### src/rtl/ppu_mode_sched.sv
// PPU dot scheduler: LX/LY counters, mode sequencing (OAM/XFER/HBLANK/VBLANK),
// CPU access locks, LY==LYC compare and edge-triggered STAT/VBLANK requests.
module ppu_mode_sched #(
  parameter int DOTS_PER_LINE = 456,
  parameter int LINES         = 154,
  parameter int VISIBLE_LINES = 144,
  parameter int OAM_DOTS      = 80,
  parameter int MODE3_MAX     = 289
) (
  input  logic       clk,
  input  logic       rst_n,
  input  logic       lcd_ena,
  input  logic [7:0] lyc,
  input  logic [3:0] stat_sel,
  input  logic       pix_done,
  output logic [8:0] lx,
  output logic [7:0] ly,
  output logic [1:0] mode,
  output logic       lyc_eq,
  output logic       xfer_start,
  output logic       vram_lock,
  output logic       oam_lock,
  output logic       stat_irq,
  output logic       vblank_irq
);

  typedef enum logic [1:0] {
    MODE_HBLANK = 2'd0,
    MODE_VBLANK = 2'd1,
    MODE_OAM    = 2'd2,
    MODE_XFER   = 2'd3
  } mode_e;

  localparam logic [8:0] LX_LAST   = 9'(DOTS_PER_LINE - 1);
  localparam logic [7:0] LY_LAST   = 8'(LINES - 1);
  localparam logic [7:0] LY_VBLANK = 8'(VISIBLE_LINES);
  localparam logic [8:0] LX_XFER   = 9'(OAM_DOTS);
  localparam logic [8:0] XFER_LAST = 9'(MODE3_MAX - 1);

  mode_e      mode_q, mode_d;
  logic [8:0] lx_q, lx_d;
  logic [7:0] ly_q, ly_d;
  logic [8:0] xfer_cnt_q, xfer_cnt_d;
  logic       lcd_on_q, lcd_on_d;
  logic       stat_prev_q, stat_prev_d;
  logic       stat_irq_q, stat_irq_d;
  logic       vblank_irq_q, vblank_irq_d;
  logic       xfer_start_q, xfer_start_d;
  logic       stat_line;

  always_ff @(posedge clk or negedge rst_n) begin
    if (!rst_n) begin
      lx_q         <= '0;
      ly_q         <= '0;
      mode_q       <= MODE_HBLANK;
      xfer_cnt_q   <= '0;
      lcd_on_q     <= 1'b0;
      stat_prev_q  <= 1'b0;
      stat_irq_q   <= 1'b0;
      vblank_irq_q <= 1'b0;
      xfer_start_q <= 1'b0;
    end else begin
      lx_q         <= lx_d;
      ly_q         <= ly_d;
      mode_q       <= mode_d;
      xfer_cnt_q   <= xfer_cnt_d;
      lcd_on_q     <= lcd_on_d;
      stat_prev_q  <= stat_prev_d;
      stat_irq_q   <= stat_irq_d;
      vblank_irq_q <= vblank_irq_d;
      xfer_start_q <= xfer_start_d;
    end
  end

  // Counters and mode advance together; dropping lcd_ena wins over everything.
  always_comb begin
    lx_d         = lx_q;
    ly_d         = ly_q;
    mode_d       = mode_q;
    xfer_cnt_d   = xfer_cnt_q;
    lcd_on_d     = lcd_on_q;
    stat_prev_d  = stat_line;
    stat_irq_d   = stat_line & ~stat_prev_q;
    vblank_irq_d = 1'b0;
    xfer_start_d = 1'b0;

    if (!lcd_ena) begin
      lx_d        = '0;
      ly_d        = '0;
      mode_d      = MODE_HBLANK;
      xfer_cnt_d  = '0;
      lcd_on_d    = 1'b0;
      stat_prev_d = 1'b0;
      stat_irq_d  = 1'b0;
    end else if (!lcd_on_q) begin
      lcd_on_d = 1'b1;
      lx_d     = '0;
      ly_d     = '0;
      mode_d   = MODE_OAM;
    end else if (lx_q == LX_LAST) begin
      lx_d = '0;
      ly_d = (ly_q == LY_LAST) ? 8'd0 : ly_q + 8'd1;
      if (ly_d < LY_VBLANK) begin
        mode_d = MODE_OAM;
      end else if (ly_d == LY_VBLANK) begin
        mode_d       = MODE_VBLANK;
        vblank_irq_d = 1'b1;
      end
    end else begin
      lx_d = lx_q + 9'd1;
      case (mode_q)
        MODE_OAM: begin
          if (lx_d == LX_XFER) begin
            mode_d       = MODE_XFER;
            xfer_cnt_d   = '0;
            xfer_start_d = 1'b1;
          end
        end
        // Transfer ends on pipeline completion or after the fixed timeout.
        MODE_XFER: begin
          if (pix_done || (xfer_cnt_q == XFER_LAST)) begin
            mode_d = MODE_HBLANK;
          end else begin
            xfer_cnt_d = xfer_cnt_q + 9'd1;
          end
        end
        default: ;
      endcase
    end
  end

  always_comb begin
    lyc_eq    = (ly_q == lyc);
    vram_lock = (mode_q == MODE_XFER);
    oam_lock  = (mode_q == MODE_OAM) || (mode_q == MODE_XFER);
    stat_line = lcd_on_q & ((stat_sel[0] & (mode_q == MODE_HBLANK)) |
                            (stat_sel[1] & (mode_q == MODE_VBLANK)) |
                            (stat_sel[2] & (mode_q == MODE_OAM))    |
                            (stat_sel[3] & lyc_eq));
  end

  assign lx         = lx_q;
  assign ly         = ly_q;
  assign mode       = mode_q;
  assign xfer_start = xfer_start_q;
  assign stat_irq   = stat_irq_q;
  assign vblank_irq = vblank_irq_q;

endmodule

### config.mk
export PLATFORM = ihp-sg13g2
export DESIGN_NAME = ppu_mode_sched
export DESIGN_NICKNAME = d
export VERILOG_FILES = /design/src/rtl/ppu_mode_sched.sv
export SDC_FILE = /design/constraint.sdc
export NUM_CORES = 1
export LEC_CHECK = 0
export ABC_CLOCK_PERIOD_IN_PS = 1800
export BUFFER_PORTS_ARGS = -buffer_cell sg13g2_buf_1
export CORE_MARGIN = 18
export CORE_UTILIZATION = 45
export CTS_CLUSTER_SIZE = 4
export DETAILED_ROUTE_END_ITERATION = 16
export PLACE_DENSITY = 0.67
export SYNTH_ARGS = -nofsm -noshare
export SYNTH_HDL_FRONTEND = slang
export SYNTH_SLANG_ARGS = --single-unit
export TNS_END_PERCENT = 20
### constraint.sdc
create_clock -name clk -period 1.8 [get_ports clk]
set_input_delay 0.09 -clock clk [delete_from_list [all_inputs] [get_ports clk]]
set_output_delay 0.09 -clock clk [all_outputs]
set_load 0.02 [all_outputs]
==> reports/metrics.yaml, run 1 <==
sta:
  drv_fanout: 0
  final-hold-violation-count: 0
  fin_skew_ns: 0.00304
  period_needed_ns: 1.37
  grt_setup_unrepaired: "false"
  worstMarginPinSlew_ns: 0.234
  slew_violations: 0
  slew_headroom: 0.907
  setup_viol_count_final: 0
  maxClockFrequency_mhz: 731
  hold_slack_ns: 0.140
  final.period_utilization: 0.761
  tns_ns: 0
power:
  p_total_mw: 1.46
  peakVddDrop_mv: 2.87
  power.leakage_nw: 240
  powerDensity_nw_per_um2: 370
clock_network:
  clk_path_buf_depth: 2
  numCtsBuffers: 9
  cts_resized: 0
  clk_latency_ns: 0.22
  clk_pin_slew_ns: 0.04
  clock_sinks: 33
  cts_max_level: 3
  root_buffer: "buf_4"
  cts_tree: "done"
  post-cts-setup-buffers: 0
  cts-hold-fix-buffers: 0
setup_path:
  r2r_slack_ns: 0.43
  critical_path_class: "flip-flop to flip-flop"
  crit_arrival_ns: 1.48
  worstReg2RegEnd: "xfer_cnt_q[0]"
  crit_path_end_kind: "flip-flop"
  path_max_fanout: 7
  cp-start-kind: "flip-flop"
  r2r_start: "lx[0]"
  worst_ep_required_time_ns: 1.91
  rr_worst_depth: 6
global_routing:
  grt_pass1_vias: 1778
  antenna_found_initial: 0
  grt_max_degree: 9
  groute.usage.overall: 0.0641
  overflow: 0
  grt_first_pass_wirelength_um: 11000
floorplanning:
  coreArea_um2: 7640
  ios: 41
  die_area_um2: 15400
  die_w_um: 124
  die_y_um: 124
  initial_core_util: 0.458
  fp-row-count: 23
  tapCellCount: 0
min_path:
  hold-path-endpoint: "stat_prev_q"
  hold_class: "input pin to flip-flop"
  holdPathStages: 3
  min-delay-start: "stat_sel[3]"
routing:
  viasPerCell: 5.98
  ant_nets: 0
  wirelength_um: 6630
  drtIter0Drc: 87
  dr_total_vias: 1687
  routed.top_layer: "Metal4"
  metal3_length_um: 2950
  drt-metal2-wl_um: 3610
  wl_metal4_um: 68
  drc: 0
  avgRoutedWirePerCell_um: 23.5
  first_pass_iters: 4
flow_run:
  maxCapViolCount: 0
logic_synthesis:
  yosysSeqAreaShare: 0.463
  ys_warn_count: 1
  syn_area_um2: 3490
  synth_top_area_cell: "dfrbpq_1"
  synth_top_flop_cell: "dfrbpq_1"
  synth_most_common_cell: "dfrbpq_1"
  syn_avg_cell_area_um2: 15.7
  synthTopCellsByCount: "33 x dfrbpq_1, 31 x nor2_1, 17 x nand2_1, 17 x o21ai_1, 14 x xnor2_1"
  synthCells: 223
  syn_nets: 239
  synth.area.top_cells: "dfrbpq_1 46%, nor2_1 6.4%, xnor2_1 5.8%"
  yosys_register_bits: 33
  synth_top_cell_area_share: 0.463
  yosysUniqueCellTypes: 31
layout:
  drive_gt1_frac: 0.0532
  area_delta_synth_final_pct: 13.1
  finalCoreUtilization: 0.517
  final_cells: 282
  antenna_cells: 0
  fin_nets: 293
placed_design:
  numPortBuffers: 40
  gp_congestion: 0.516
  place_inst: 266
  hpwl_um: 5050
run_status:
  status: "finished, final reports clean"
[power by group]
part           total, mW  switching, mW  internal (mW)
Clock              0.377          0.183          0.195
Sequential          1.01        0.00639           1.00
Combinational     0.0794         0.0514         0.0280
[logic make-up after synthesis]
logic type	synth area share
simple gates	0.293
xor+xnor	0.0789
flops	0.463
buf+inv	0.0421
mux	0.0156
compound gates	0.108
[layout by cell type, fill, tap and decap left out, types with 2 or more instances in the layout]
master / n
a22oi_1: 4
nor2b_1: 8
buf_2: 2
and2_1: 6
nor2_1: 31
dfrbpq_1: 33
a221oi_1: 3
buf_4: 9
nand3_1: 12
nor4_1: 2
nand2b_1: 4
or3_1: 3
and4_1: 8
xnor2_1: 14
o21ai_1: 17
nand2_1: 17
nand4_1: 8
a21oi_1: 12
buf_1: 49
mux2_1: 3
inv_1: 17
nor3_1: 4
and3_1: 5
xor2_1: 5
[final cells by class]
| class | count | area, um^2 |
|---|---|---|
| Inverter | 11 | 61.7 |
| Fill cell | 463 | 3690 |
| Multi-Input combinational cell | 171 | 1730 |
| Timing Repair Buffer | 51 | 374 |
| Clock inverter | 7 | 38.1 |
| Sequential cell | 33 | 1620 |
| Clock buffer | 9 | 131 |
[worst max path at each step]
stage | slack, ns | from | cells past startpoint | to
after floorplan | 0.52 | lx[0] | 8 | xfer_cnt_q[0]
after global placement | 0.49 | lx[0] | 6 | xfer_cnt_q[0]
after detailed placement | 0.44 | lx[0] | 6 | xfer_cnt_q[0]
after CTS | 0.42 | lx[0] | 6 | xfer_cnt_q[0]
after global routing | 0.34 | lx[8] | 6 | mode[0]
final | 0.43 | lx[0] | 6 | xfer_cnt_q[0]
[flip-flops by register name, summed over array words and instances (netlist names)]
signal       cells
lcd_on_q         1
lx               9
ly               8
mode             2
stat_irq         1
stat_prev_q      1
vblank_irq       1
xfer_cnt_q       9
xfer_start       1
[critical path: stages, from the launching register on]
cell	delay, ns
dfrbpq_1	0.25
and4_1	0.28
and4_1	0.23
a21oi_1	0.05
or3_1	0.22
mux2_1	0.16
and2_1	0.08
[stage by stage]
step / cell area [um^2] / setup slack, ns
global route: 3950 / 0.342
CTS: 3950 / 0.419
global placement: 3780 / 0.486
floorplan: 3490 / 0.517
finish: 3950 / 0.431
detailed placement: 3780 / 0.437
[routing by layer]
metal   track usage  vias to the layer above
Metal5            0                        -
Metal1            -                      916
Metal3       0.0988                       14
Metal2        0.166                      757
Metal4            0                        0
Note: power is estimated with default switching activity, not from simulation.
==> run 2, diff against run 1 <==
ABC_CLOCK_PERIOD_IN_PS = 1350   (was 1800)
clock period = 1.35 ns   (was 1.8 ns; I/O delays follow)
==> run 2 against run 1 <==
Against the previous run:
- power increased by 34%
- first-iteration DRC count decreased by 15%
- critical path depth unchanged
- register-to-register slack worse by 0.35 ns
==> reports/metrics.yaml, run 2 (synthesis results as in run 1) <==
layout:
  fin_nets: 308  # was 293
  drive_gt1_frac: 0.0606  # was 0.0532
  stdcell_area_um2: 4070  # was 3950 um^2
  fillers: 470  # was 463
  final_common_cell: "buf_1"  # unchanged
  area_delta_synth_final_pct: 16.4  # was 13.1%
  antenna_cells: 0  # unchanged
  multi_input_area_um2: 1730  # about the same
  layout_common_cells: "63 x buf_1, 32 x dfrbpq_1, 31 x nor2_1"  # was 49 x buf_1, 33 x dfrbpq_1, 31 x nor2_1
  finalCoreUtilization: 0.532  # was 0.517
  register_area_um2: 1620  # about the same
floorplanning:
  fp-row-count: 23  # unchanged
  ios: 41  # unchanged
  die_y_um: 124  # unchanged
  initial_core_util: 0.458  # unchanged
  die_w_um: 124  # unchanged
  coreArea_um2: 7640  # unchanged
  die_area_um2: 15400  # unchanged
  tapCellCount: 0  # unchanged
setup_path:
  cp-start-kind: "flip-flop"  # unchanged
  path_max_fanout: 5  # was 7
  crit_path_end_kind: "flip-flop"  # unchanged
  critical_path_class: "flip-flop to flip-flop"  # unchanged
  worst_ep_required_time_ns: 1.45  # was 1.91 ns
  crit_arrival_ns: 1.37  # was 1.48 ns
clock_network:
  cts_max_level: 3  # unchanged
  root_buffer: "buf_4"  # unchanged
  numCtsBuffers: 9  # unchanged
  cts-hold-fix-buffers: 0  # unchanged
  cts_tree: "done"  # unchanged
  clk_latency_ns: 0.22  # about the same
  clk_path_buf_depth: 2  # unchanged
  clock_sinks: 33  # unchanged
  clk_pin_slew_ns: 0.04  # about the same
power:
  swShare: 0.164  # about the same
  p_sw_mw: 0.320  # was 0.241 mW
  powerDensity_nw_per_um2: 480  # was 370 nW/um^2
  peakVddDrop_mv: 3.64  # was 2.87 mV
  seqPwrFrac: 0.686  # was 0.688
  clkPwrFrac: 0.257  # was 0.258
  power.leakage_nw: 232  # was 240 nW
  internal-power_mw: 1.63  # was 1.22 mW
  combPwrFrac: 0.057  # was 0.054
sta:
  maxClockFrequency_mhz: 786  # was 731 MHz
  setup_viol_count_final: 0  # unchanged
  slew_violations: 0  # unchanged
  final.period_utilization: 0.943  # was 0.761
  slew_headroom: 0.903  # was 0.907
  grt_setup_unrepaired: "false"  # unchanged
  period_needed_ns: 1.27  # was 1.37 ns
  final-hold-violation-count: 0  # unchanged
  drv_fanout: 0  # unchanged
  worst_slack_ns: 0.0773  # was 0.431 ns
  fin_skew_ns: 0.00637  # was 0.00304 ns
  tns_ns: 0  # unchanged
  worstMarginPinSlew_ns: 0.242  # was 0.234 ns
placed_design:
  post_dp_cell_area_um2: 3880  # was 3780 um^2
  gp_congestion: 0.520  # was 0.516
  hpwl_um: 5230  # was 5050 um
  dpl_worst_slack_ns: 0.0741  # was 0.437 ns
  numPortBuffers: 40  # unchanged
flow_run:
  maxCapViolCount: 0  # unchanged
global_routing:
  groute.usage.overall: 0.0632  # was 0.0641
  grt_max_degree: 9  # unchanged
  grt_pass1_vias: 1872  # was 1,778
  grt_first_pass_wirelength_um: 11100  # was 11,000 um
  antenna_found_initial: 0  # unchanged
  overflow: 0  # unchanged
routing:
  drc: 0  # unchanged
  metal3_length_um: 3030  # was 2950 um
  drtIter0Drc: 74  # was 87
  wl_metal4_um: 214  # was 68 um
  wirelength_um: 6630  # about the same
  viasPerCell: 5.96  # was 5.98
  first_pass_iters: 4  # unchanged
  dr_total_vias: 1769  # was 1,687
  avgRoutedWirePerCell_um: 22.3  # was 23.5 um
  ant_nets: 0  # unchanged
  drt-metal2-wl_um: 3380  # was 3610 um
run_status:
  status: "finished, final reports clean"  # unchanged
min_path:
  hold_class: "input pin to flip-flop"  # unchanged
==> run 2: power by group through the flow <==
stage	Sequential [mW]	Clock (mW)	Combinational [mW]
after detailed placement	1.36	0	0.112
after global routing	1.34	0.559	0.125
final	1.34	0.503	0.111
after global placement	1.35	0	0.110
after floorplan	1.36	0	0.0490
after CTS	1.34	0.513	0.113
==> run 2: per-stage QoR <==
step | std cells | power (mW) | hold WS (ns)
finish | 297 | 1.95 | 0.131
global route | 297 | 2.02 | 0.127
floorplan | 223 | 1.41 | 0.0997
CTS | 295 | 1.97 | 0.131
detailed placement | 279 | 1.47 | 0.231
global placement | 279 | 1.46 | 0.231
==> run 2: path summary, 6_finish.rpt <==
kind                        startpoint             to  slack [ns]  depth (start not counted)
setup reg to reg                 lx[2]  xfer_cnt_q[0]        0.08                          6
min in group asynchronous        rst_n          lx[1]        0.14                          1
max in group asynchronous        rst_n  xfer_cnt_q[4]        0.83                          3
setup / recovery                 lx[2]  xfer_cnt_q[0]        0.08                          6
hold / removal             stat_sel[3]    stat_prev_q        0.13                          3
hold reg to reg            stat_prev_q       stat_irq        0.25                          1
==> run 2: area by class of cell <==
type	instances	area share
Clock inverter	7	0.00937
Clock buffer	9	0.0321
Sequential cell	33	0.398
Timing Repair Buffer	66	0.119
Inverter	11	0.0152
Multi-Input combinational cell	171	0.426
==> run 2: repair_timing <==
action / in CTS / in global routing
gates resized for setup: 0 / 3
setup buffers: 0 / 2
setup endpoints to repair: 0 / 9
==> run 2: layer usage <==
layer   global-route usage  share of wire
Metal5                   0              0
Metal4                   0          0.032
Metal3               0.101           0.46
Metal2               0.159           0.51
==> run 2: worst max-delay path: stages (launching register included) <==
cell and delay, ns:
dfrbpq_1 0.23, and4_1 0.21, and4_1 0.21, a21oi_1 0.05, or3_2 0.22, mux2_1 0.15, and2_1 0.08
